$ cat src/rtl/instr_mem_loader.sv
`default_nettype none
// ============================================================================
// Module   : instr_mem_loader
// Function : Takes a byte-serial program stream over a valid/ready handshake,
//            packs the bytes little-endian into ISIZE-bit instruction words and
//            writes them to instruction memory at addresses 0, 1, 2, ...
//            The fetch stage is held off while a load is running.
// Revision : 1.0  initial release
// ============================================================================
module instr_mem_loader #(
  parameter int ISIZE = 32,
  parameter int MSIZE = 8
) (
  input  logic             clk,
  input  logic             rst,
  input  logic             start,
  input  logic [MSIZE:0]   word_count,
  input  logic             byte_valid,
  input  logic [7:0]       byte_data,
  output logic             byte_ready,
  output logic             mem_we,
  output logic [MSIZE-1:0] mem_addr,
  output logic [ISIZE-1:0] mem_wdata,
  output logic             fetch_hold,
  output logic             busy,
  output logic             done,
  output logic             error
);

  // Bytes per word is fixed by the word width.
  localparam int BPW = ISIZE / 8;
  // Byte counter needs at least one bit even for single-byte words.
  localparam int BCW = (BPW > 1) ? $clog2(BPW) : 1;

  localparam logic [BCW-1:0] LAST_BYTE = BCW'(BPW - 1);
  localparam logic [BCW-1:0] BYTE_ONE  = BCW'(1);
  localparam logic [MSIZE:0] WORD_ONE  = (MSIZE + 1)'(1);
  // Memory depth; word_count may equal this but not exceed it.
  localparam logic [MSIZE:0] DEPTH     = {1'b1, {MSIZE{1'b0}}};

  localparam logic [1:0] S_IDLE  = 2'd0;
  localparam logic [1:0] S_LOAD  = 2'd1;
  localparam logic [1:0] S_FLUSH = 2'd2;
  localparam logic [1:0] S_DONE  = 2'd3;

  logic [1:0]       state;
  logic [1:0]       state_nxt;
  logic [BCW-1:0]   byte_cnt;
  logic [MSIZE:0]   word_idx;
  logic [MSIZE:0]   word_total;
  logic [ISIZE-1:0] asm_buf;
  logic [ISIZE-1:0] word_full;
  logic             accept;
  logic             last_byte;
  logic             last_word;
  logic             start_take;
  logic             start_ok;

  assign accept     = byte_valid && byte_ready;
  assign last_byte  = (byte_cnt == LAST_BYTE);
  // word_idx is one bit wider than the address so a full-depth count compares cleanly.
  assign last_word  = ((word_idx + WORD_ONE) == word_total);
  assign start_take = start && ((state == S_IDLE) || (state == S_DONE));
  assign start_ok   = (word_count != '0) && (word_count <= DEPTH);

  // Merge the incoming byte into its lane of the partially assembled word.
  always_comb begin
    word_full = asm_buf;
    for (int k = 0; k < BPW; k++) begin
      if (byte_cnt == BCW'(k)) begin
        word_full[8*k +: 8] = byte_data;
      end
    end
  end

  // State register.
  always_ff @(posedge clk or posedge rst) begin
    if (rst) begin
      state <= S_IDLE;
    end else begin
      state <= state_nxt;
    end
  end

  // Next-state decode.
  always_comb begin
    state_nxt = state;
    case (state)
      S_IDLE, S_DONE: begin
        if (start && start_ok) begin
          state_nxt = S_LOAD;
        end
      end
      S_LOAD: begin
        if (accept && last_byte && last_word) begin
          state_nxt = S_FLUSH;
        end
      end
      S_FLUSH: state_nxt = S_DONE;
      default: state_nxt = S_IDLE;
    endcase
  end

  // State-decoded handshake and status outputs.
  always_comb begin
    byte_ready = 1'b0;
    busy       = 1'b0;
    fetch_hold = 1'b0;
    case (state)
      S_LOAD: begin
        byte_ready = 1'b1;
        busy       = 1'b1;
        fetch_hold = 1'b1;
      end
      S_FLUSH: begin
        busy       = 1'b1;
        fetch_hold = 1'b1;
      end
      default: begin
        byte_ready = 1'b0;
      end
    endcase
  end

  // Counters, byte assembly, memory write port and sticky flags.
  always_ff @(posedge clk or posedge rst) begin
    if (rst) begin
      byte_cnt   <= '0;
      word_idx   <= '0;
      word_total <= '0;
      asm_buf    <= '0;
      mem_we     <= 1'b0;
      mem_addr   <= '0;
      mem_wdata  <= '0;
      done       <= 1'b0;
      error      <= 1'b0;
    end else begin
      // The write strobe is a single-cycle pulse after each completed word.
      mem_we <= 1'b0;

      if (start_take) begin
        done <= 1'b0;
        if (start_ok) begin
          word_total <= word_count;
          byte_cnt   <= '0;
          word_idx   <= '0;
          error      <= 1'b0;
        end else begin
          error <= 1'b1;
        end
      end

      if (accept) begin
        if (last_byte) begin
          mem_we    <= 1'b1;
          mem_wdata <= word_full;
          mem_addr  <= word_idx[MSIZE-1:0];
          word_idx  <= word_idx + WORD_ONE;
          byte_cnt  <= '0;
        end else begin
          asm_buf  <= word_full;
          byte_cnt <= byte_cnt + BYTE_ONE;
        end
      end

      if (state == S_FLUSH) begin
        done <= 1'b1;
      end
    end
  end

endmodule
`default_nettype wire

$ cat config.mk
export PLATFORM = ihp-sg13g2
export DESIGN_NAME = instr_mem_loader
export DESIGN_NICKNAME = d
export VERILOG_FILES = /design/src/rtl/instr_mem_loader.sv
export SDC_FILE = /design/constraint.sdc
export NUM_CORES = 1
export LEC_CHECK = 0
export BUFFER_PORTS_ARGS = -buffer_cell sg13g2_buf_2
export CAP_MARGIN = 20
export CORE_MARGIN = 20
export CORE_UTILIZATION = 27
export DETAILED_ROUTE_END_ITERATION = 12
export SLEW_MARGIN = 20
export SYNTH_ARGS = -nofsm -noshare
export SYNTH_HDL_FRONTEND = slang
export SYNTH_SLANG_ARGS = --single-unit
$ cat constraint.sdc
create_clock -name clk -period 4.8 [get_ports clk]
set_input_delay 0.96 -clock clk [delete_from_list [all_inputs] [get_ports clk]]
set_output_delay 0.96 -clock clk [all_outputs]
set_load 0.005 [all_outputs]
==> flow_summary.toml, run 1 <==
[floorplan]
die-area_mm2 = 0.0405
n_tap_cell = 0
ios = 67
initial_core_util_pct = 28.2
row_count = 41
die_h_um = 201
die_w_um = 201
core_area_mm2 = 0.0249

[worst_setup_path]
crit_end = "mem_wdata[13]$_DFFE_PP0P_"
critPathTopFamily = "buffers and inverters"
cpMaxStageDelayCell = "nand4_1"
cp.depth = 7
ff2ff_path_depth = 7
crit_start = "byte_valid"
critPathMostFrequentCell = "buf_1"
cp.arrival_ns = 2.49
cp.required_ns = 4.98
start_kind = "input port"
worstPathMaxFanout = 8
timing.rr.start = "state[0]$_DFFE_PP0P_"
crit_path_cell_trace = "buf_2, nand4_1, inv_1, buf_1, buf_1, buf_1, mux2_1"
critical_path_buf_inv_count = 5
slowest_delay_ns = 0.29
cp-end-kind = "flop"
worst-setup-path-type = "input port to flop"
r2r_slack_ns = 2.79
r2r_end = "mem_wdata[13]$_DFFE_PP0P_"

[global_routing]
grt_pass1_vias = 2641
antenna_found_initial = 0
grt_util_all_layers_pct = 4.21
grt.overflow.total = 0
grt_first_pass_wirelength_um = 18700
grt_max_degree = 17

[timing]
drv_slew = 0
rsz0062_at_grt = "no"
post-route-min-period_ns = 2.31
tns_ns = 0
timing.final.hold_violations = 0
setup_viol = 0
tightest_slew_ns = 0.461
drv_fanout = 1
relSlewSlack_pct = 81.6
clock_skew_ns = 0.00522
min_period_over_period_pct = 48.1
fmax_mhz = 433

[cts]
post_cts_resized = 0
clkLatencyLatePin_ns = 0.29
cts_sinks = 89
cts_tree = "done"
cts_buffer_depth = 2
cts-buffers-inserted = 17
cts_root_buf = "buf_8"
holdBufCountCts = 0
clkTransAtPathRegs_ns = 0.03
htreeDepth = 4
postCtsSetupRepairBufs = 0

[yosys]
ys_ff_latch = 89
synth_top_area_cell = "dfrbpq_1"
synthTopCellsByArea = "dfrbpq_1 62%, mux2_1 19%, o21ai_1 2.2%"
synth_cell_types = 30
yosysSeqAreaShare_pct = 62.1
yosys_most_used_dff = "dfrbpq_1"
ys_warn_count = 1
synth_most_common_cell = "dfrbpq_1"
syn_inst = 295
synth_top_area_share_pct = 62.1
synth.top_cells.by_count = "89 x dfrbpq_1, 73 x mux2_1, 17 x o21ai_1"
syn-num-nets = 316
syn_area_per_cell_um2 = 23.8
synth_area_mm2 = 0.00702

[placed_design]
hpwl_um = 9480
gp_congestion = 0.494
portBuffers = 66
dp_cells = 372

[layout]
drive_gt1_share_pct = 22.0
fin_util_pct = 33.8
layoutNonFillerInstCount = 396
final-seq-area_mm2 = 0.00436
nFillCells = 1546
multi_input_area_mm2 = 0.00243
area_growth_pct = 19.9
antennaDiodeCount = 0
nets = 412

[min_path]
min_path_type = "flop to flop"
min_from = "mem_addr[2]$_DFFE_PP0P_"

[power]
max-vdd-ir-drop_mv = 2.61
finalPower_mw = 2.55
p_leak_nw = 1090
p_per_area_mw_per_mm2 = 303

[drt]
postRouteAntennaNets = 0
drt-total-wl_um = 12300
vias_per_cell = 6.16
dr_wl_metal4_um = 134
wl_per_cell_um = 31.1
drc_errors = 0
dr.pass1.iters = 4
route.layer.metal2.wl_um = 6180
drtIter0Drc = 64
vias = 2438
dr_wl_metal3_um = 6010

[outcome]
violations = "max-fanout violations"
run_status = "complete, but fails checks"

[job]
drv_cap = 0
[layout make-up]
type / instances / share of cell area (%)
flip-flops and latches: 89 / 51.8
multi-input cells: 181 / 28.8
repair buffers: 92 / 9.36
clock buffers: 17 / 8.90
inverters: 10 / 0.647
clock inverters: 7 / 0.453
[how the worst min path moves through the flow]
stage	end	slack [ns]	cells after the start
after floorplan	error$_DFFE_PP0P_	0.27	2
after global placement	error$_DFFE_PP0P_	0.27	2
after detailed placement	mem_addr[2]$_DFFE_PP0P_	0.28	2
after CTS	mem_addr[2]$_DFFE_PP0P_	0.29	2
after global routing	mem_addr[2]$_DFFE_PP0P_	0.29	2
final	mem_addr[2]$_DFFE_PP0P_	0.28	2
[cells by family after synthesis]
kind of cell	Yosys count	share of synthesized area (%)
xor+xnor	9	1.86
compound gates	32	4.60
buf+inv	25	3.28
simple gates	67	9.23
mux	73	18.9
flops	89	62.1
[worst register-to-register path: stages, from the launching register on]
cell and delay, ns:
dfrbpq_1 0.23, nor2b_2 0.17, nand4_1 0.32, inv_1 0.25, buf_1 0.25, buf_1 0.25, buf_1 0.22, mux2_1 0.20
[placed cells by master (no fill, tap or decap), drive strengths merged]
cell type / instances
or4: 2
nor2b: 6
nand2: 14
buf: 109
a21oi: 6
dfrbpq: 89
nand3: 7
nand4: 7
a22oi: 1
nand2b: 1
xor2: 4
and4: 2
a221oi: 1
mux2: 73
a21o: 7
or2: 2
or3: 2
and2: 6
nor4: 4
o21ai: 17
xnor2: 5
nor2: 7
nor3: 7
inv: 17
[metal layers]
metal | share of wire, % | vias to the layer above | global-route usage [%]
Metal5 | 0 | - | 0
Metal3 | 49 | 21 | 7.22
Metal1 | - | 1309 | -
Metal4 | 1.1 | 0 | 0
Metal2 | 50 | 1108 | 9.90
[sequential cells by signal (all words and copies together), names as in the netlist]
signal / count
done: 1
state: 2
mem_wdata: 32
word_idx: 9
error: 1
mem_we: 1
mem_addr: 8
word_total: 9
byte_cnt: 2
asm_buf: 24
[where the power goes]
group	total, mW	switching (mW)	internal [mW]
logic	0.366	0.138	0.228
registers	1.45	0.0976	1.35
clock network	0.733	0.230	0.503
total	2.55	0.465	2.08
[metrics by stage]
| step | hold slack [ns] | cell area [um^2] | worst slack, ns |
|---|---|---|---|
| 4_1_cts | 0.286 | 8420 | 2.49 |
| 6_report | 0.283 | 8420 | 2.49 |
| 3_5_place_dp | 0.278 | 7630 | 2.17 |
| 3_3_place_gp | 0.274 | 7630 | 2.27 |
| 2_1_floorplan | 0.269 | 7020 | 2.09 |
| 5_1_grt | 0.293 | 8420 | 2.35 |
No activity file was read; power rests on OpenSTA's default activity.
==> run 2, diff against run 1 <==
- ABC_AREA: default -> 1
- clock period: 4.8 -> 2.25 ns (I/O delays scaled with it)
==> run 2 against run 1 <==
Against the previous run: the flow still finishes with violations (max-fanout violations); worst hold slack worse by 0.055 ns; core utilization is 0.39 points higher; clock power up 110%; register-to-register slack got worse by 2.0 ns; clock skew hardly changed; non-clock buffer count grew 18; highest routed layer is now Metal5; critical path depth grew 2; critical path type is now flop to flop; die area increased by 4.0%; count of clock-buffer cells in the layout unchanged; routed wire length rose by 10%; sequential share of layout area fell by 2.4 points; via count rose by 23%.
==> flow_summary.toml, run 2 <==
[timing]
rsz0062_at_grt = "no"
tns_ns = 0
timing.final.hold_violations = 0
min_period_over_period_pct = 65.6
tightest_slew_ns = 0.239
relSlewSlack_pct = 90.5
drv_slew = 0
fmax_mhz = 677
setup_viol = 0
clock_skew_ns = 0.00476
drv_fanout = 1
post-route-min-period_ns = 1.48

[layout]
nets = 537
largestRegisters = "mem_wdata: 32 flops, asm_buf: 25 flops"
antennaDiodeCount = 0
layoutNonFillerInstCount = 520
drive_gt1_share_pct = 18.3
area_growth_pct = 21.2
largest_register = "mem_wdata"
largest_reg_flops = 32
final_common_cell = "dfrbpq_1"
final_cell_mix = "90 x dfrbpq_1, 75 x nand2_1, 69 x buf_2"
fin_util_pct = 34.2

[drt]
drt-total-wl_um = 13600
vias = 2990
dr.pass1.iters = 4
drc_errors = 0
vias_per_cell = 5.75
drtIter0Drc = 94
postRouteAntennaNets = 0
wl_per_cell_um = 26.2

[cts]
holdBufCountCts = 0
cts-buffers-inserted = 17
cts_tree = "done"
clkTransAtPathRegs_ns = 0.03
cts_sinks = 90
cts_buffer_depth = 2
htreeDepth = 4
clkLatencyLatePin_ns = 0.30
cts_root_buf = "buf_8"
postCtsSetupRepairBufs = 0
post_cts_resized = 0

[yosys]
synth.top_cells.by_count = "90 x dfrbpq_1, 75 x nand2_1, 44 x o21ai_1"
ys_warn_count = 1
synthTopCellsByArea = "dfrbpq_1 60%, mux2_1 11%, nand2_1 7.4%"
synth_top_area_share_pct = 59.9
ys_ff_latch = 90
syn_area_per_cell_um2 = 18.2
yosys_most_used_dff = "dfrbpq_1"
syn-num-nets = 425
syn_inst = 404
synth_area_mm2 = 0.00736
yosysSeqAreaShare_pct = 59.9
synth_cell_types = 23
synth_top_area_cell = "dfrbpq_1"
synth_most_common_cell = "dfrbpq_1"

[global_routing]
grt_pass1_vias = 3252
grt_util_all_layers_pct = 4.54
antenna_found_initial = 0
grt_first_pass_wirelength_um = 21500
grt_max_degree = 17
grt.overflow.total = 0

[min_path]
min_path_type = "flop to flop"
whs_path_depth = 0

[worst_setup_path]
cp-end-kind = "flop"
start_kind = "flop"
cp.arrival_ns = 1.66
worst-setup-path-type = "flop to flop"
worstPathMaxFanout = 8
ff2ff_path_depth = 9
cp.required_ns = 2.43

[floorplan]
n_tap_cell = 0
die_h_um = 205
initial_core_util_pct = 28.2
row_count = 42
die-area_mm2 = 0.0421
ios = 67
die_w_um = 205
core_area_mm2 = 0.0261

[power]
p_per_area_mw_per_mm2 = 648
max-vdd-ir-drop_mv = 7.22
finalPower_mw = 5.78
p_leak_nw = 1130

[placed_design]
dp_cells = 497
gp_congestion = 0.522
hpwl_um = 10900
portBuffers = 66

[outcome]
violations = "max-fanout violations"
run_status = "complete, but fails checks"

[job]
drv_cap = 0
-- run 2: cell types whose count changed after synthesis, sizes merged, moves of 5 or more --
cell | previous run | this run
a21o | 7 | 1
nand4 | 7 | 2
o21ai | 17 | 44
nor2 | 7 | 37
and2 | 6 | 0
nor3 | 7 | 1
inv | 10 | 41
a21oi | 6 | 23
nand2 | 14 | 79
mux2 | 73 | 43
-- run 2: final timing paths --
kind / start / to / slack (ns)
max in group asynchronous: rst / mem_wdata[4]$_DFFE_PP0P_ / 1.16
min reg2reg: asm_buf[31]$_DFFE_PP0P_ / asm_buf[31]$_DFFE_PP0P_ / 0.23
max reg2reg: word_idx[0]$_DFF_PP0_ / state[1]$_DFFE_PP0P_ / 0.77
min: asm_buf[31]$_DFFE_PP0P_ / asm_buf[31]$_DFFE_PP0P_ / 0.23
max: word_idx[0]$_DFF_PP0_ / state[1]$_DFFE_PP0P_ / 0.77
min in group asynchronous: rst / asm_buf[22]$_DFFE_PP0P_ / 0.47
-- run 2: routing by layer --
metal | wire, um | share of wire [%] | global-route usage [%] | vias to the layer above
Metal1 | - | - | - | 1616
Metal2 | 7140 | 52 | 10.8 | 1337
Metal3 | 6240 | 46 | 7.71 | 34
Metal4 | 210 | 1.5 | 0 | 3
Metal5 | 36 | 0.26 | 0 | -
-- run 2: power by group --
group          internal, mW  switching, mW  total (mW)
logic                 0.552          0.586        1.14
clock network          1.07          0.486        1.56
registers              2.90          0.181        3.09
total                  4.53           1.25        5.78
-- run 2: area by class of cell --
class / instances / area (um^2)
Inverter: 41 / 223
Fill cell: 1658 / 17200
Multi-Input combinational cell: 256 / 2590
Clock inverter: 6 / 32.7
Sequential cell: 90 / 4410
Timing Repair Buffer: 110 / 924
Clock buffer: 17 / 749
-- run 2: kinds of logic (layout without fill, tap and decap cells) --
logic type | Yosys count | count (layout) | share of synthesized area, %
compound gates | 68 | 68 | 8.43
mux | 43 | 43 | 10.6
flops | 90 | 90 | 59.9
buf+inv | 58 | 174 | 4.95
xor+xnor | 6 | 6 | 1.18
simple gates | 139 | 139 | 15.0
-- run 2: metrics by stage --
stage	setup WS [ns]	hold slack [ns]	area (um^2)
global route	0.574	0.234	8930
detailed placement	0.479	0.212	8150
global placement	0.505	0.201	8150
floorplan	0.0373	0.250	7360
finish	0.773	0.229	8930
CTS	0.754	0.229	8930
-- run 2: critical path, cell delays in order (launching register included) --
cell and delay [ns]:
dfrbpq_1 0.27, nand3_1 0.23, nor3_2 0.15, nand4_1 0.20, xor2_1 0.17, xor2_1 0.15, nand2_2 0.07, nand2_2 0.04
nand2_2 0.05, nand2_2 0.03
==> run 3, diff against run 2 <==
- ABC_AREA: 1 -> 0
- clock period: 2.25 -> 1.4 ns (I/O delays scaled with it)
==> run 3 against run 2 <==
Against the previous run: the run still ends with max-fanout violations unresolved; clock power rose by 62%; cell count down 21%; routed wire length fell by 6.4%; worst hold slack worse by 0.061 ns; maximum frequency grew 18%; cell area is 3.3% lower; critical path depth down 4; count of clock-buffer cells in the layout did not move; combinational power up 13%; non-clock buffer count shrank 1.
==> flow_summary.toml, run 3 (synthesized netlist as in run 1, its figures left out) <==
[placed_design]
postPlaceCellArea_mm2 = 0.00785
portBuffers = 66
preCtsSetupSlack_ns = -0.00253
hpwl_um = 9930
gp_congestion = 0.493

[drt]
dr_wl_metal3_um = 5990
wl_per_cell_um = 30.9
top_layer_used = "Metal4"
dr.pass1.iters = 4
drt-total-wl_um = 12800
vias_per_cell = 6.13
vias = 2531
postRouteAntennaNets = 0
route.layer.metal2.wl_um = 6650
drc_errors = 0
dr_wl_metal4_um = 115
drtIter0Drc = 49

[global_routing]
grt_pass1_vias = 2770
grt.overflow.total = 0
grt_util_all_layers_pct = 4.36
antenna_found_initial = 0
grt_first_pass_wirelength_um = 19500
grt_max_degree = 17

[timing]
min_period_over_period_pct = 89.1
relSlewSlack_pct = 90.6
drv_slew = 0
tns_ns = 0
clock_skew_ns = 0.0170
rsz0062_at_grt = "no"
setup_ws_ns = 0.153
setup_viol = 0
post-route-min-period_ns = 1.25
drv_fanout = 1
fmax_mhz = 802
tightest_slew_ns = 0.234
timing.final.hold_violations = 0

[layout]
largest_register = "mem_wdata"
nets = 429
final_common_cell = "dfrbpq_1"
largestRegisters = "mem_wdata: 32 flops, asm_buf: 24 flops"
antennaDiodeCount = 0
largest_reg_flops = 32
area_growth_pct = 23.1
final_area_mm2 = 0.00863
drive_gt1_share_pct = 24.7
final_cell_mix = "89 x dfrbpq_1, 74 x buf_2, 73 x mux2_1"

[worst_setup_path]
cp.arrival_ns = 1.42
cp.required_ns = 1.57
worst-setup-path-type = "flop to flop"
start_kind = "flop"
worstPathMaxFanout = 6
cp-end-kind = "flop"

[outcome]
violations = "max-fanout violations"
run_status = "complete, but fails checks"

[floorplan]
core_area_mm2 = 0.0249
initial_core_util_pct = 28.2
die_w_um = 201
die_h_um = 201
ios = 67
die-area_mm2 = 0.0405
row_count = 41
n_tap_cell = 0

[job]
drv_cap = 0

[cts]
holdBufCountCts = 0
clkTransAtPathRegs_ns = 0.03
post_cts_resized = 0
cts_tree = "done"
cts_root_buf = "buf_8"
cts_sinks = 89
postCtsSetupRepairBufs = 0
htreeDepth = 4
cts-buffers-inserted = 17
clkLatencyLatePin_ns = 0.30
cts_buffer_depth = 2

[power]
p_leak_nw = 1080
max-vdd-ir-drop_mv = 11.4
p_per_area_mw_per_mm2 = 1020

[min_path]
min_path_type = "input port to flop"
==> run 3: critical path, stage by stage (launching register included) <==
cell      delay, ns
dfrbpq_1       0.24
and4_1         0.27
mux2_1         0.19
a221oi_1       0.21
nor4_2         0.10
a21o_1         0.12
==> run 3: routing by layer <==
layer   GRT usage [%]  up-vias
Metal1              -     1348
Metal2           10.2     1157
Metal3           7.52       26
Metal4              0        0
Metal5              0        -
==> run 3: path summary, 6_finish.rpt <==
check / endpoint / slack (ns) / start / cells past startpoint
min in group asynchronous: word_idx[5]$_DFF_PP0_ / 0.30 / rst / 2
worst max-delay path: state[1]$_DFFE_PP0P_ / 0.15 / word_idx[1]$_DFF_PP0_ / 5
max in group asynchronous: mem_wdata[11]$_DFFE_PP0P_ / 0.72 / rst / 4
worst min-delay path: word_total[5]$_DFFE_PP0P_ / 0.17 / word_count[5] / 3
worst min register to register: mem_addr[2]$_DFFE_PP0P_ / 0.29 / mem_addr[2]$_DFFE_PP0P_ / 2
worst max register to register: state[1]$_DFFE_PP0P_ / 0.15 / word_idx[1]$_DFF_PP0_ / 5
==> run 3: final cells by class <==
type / count / area, um^2
clock buffer: 17 / 749
clock inverter: 7 / 38.1
fill: 1544 / 16300
inverter: 10 / 56.2
multi-input combinational: 181 / 2430
sequential: 89 / 4360
timing repair buffer: 109 / 1010
==> run 3: metrics by stage <==
stage	util (%)	power, mW	cells	hold WS [ns]
after detailed placement	31.5	6.33	389	0.280
after global routing	34.6	9.13	413	0.149
after CTS	34.6	8.88	413	0.155
final	34.6	8.78	413	0.167
after global placement	31.5	6.29	389	0.276
after floorplan	-	5.64	295	0.269
==> run 3: power breakdown <==
part | switching, mW | total (mW) | internal, mW
combinational | 0.486 | 1.29 | 0.808
sequential | 0.338 | 4.97 | 4.63
clock | 0.791 | 2.52 | 1.72
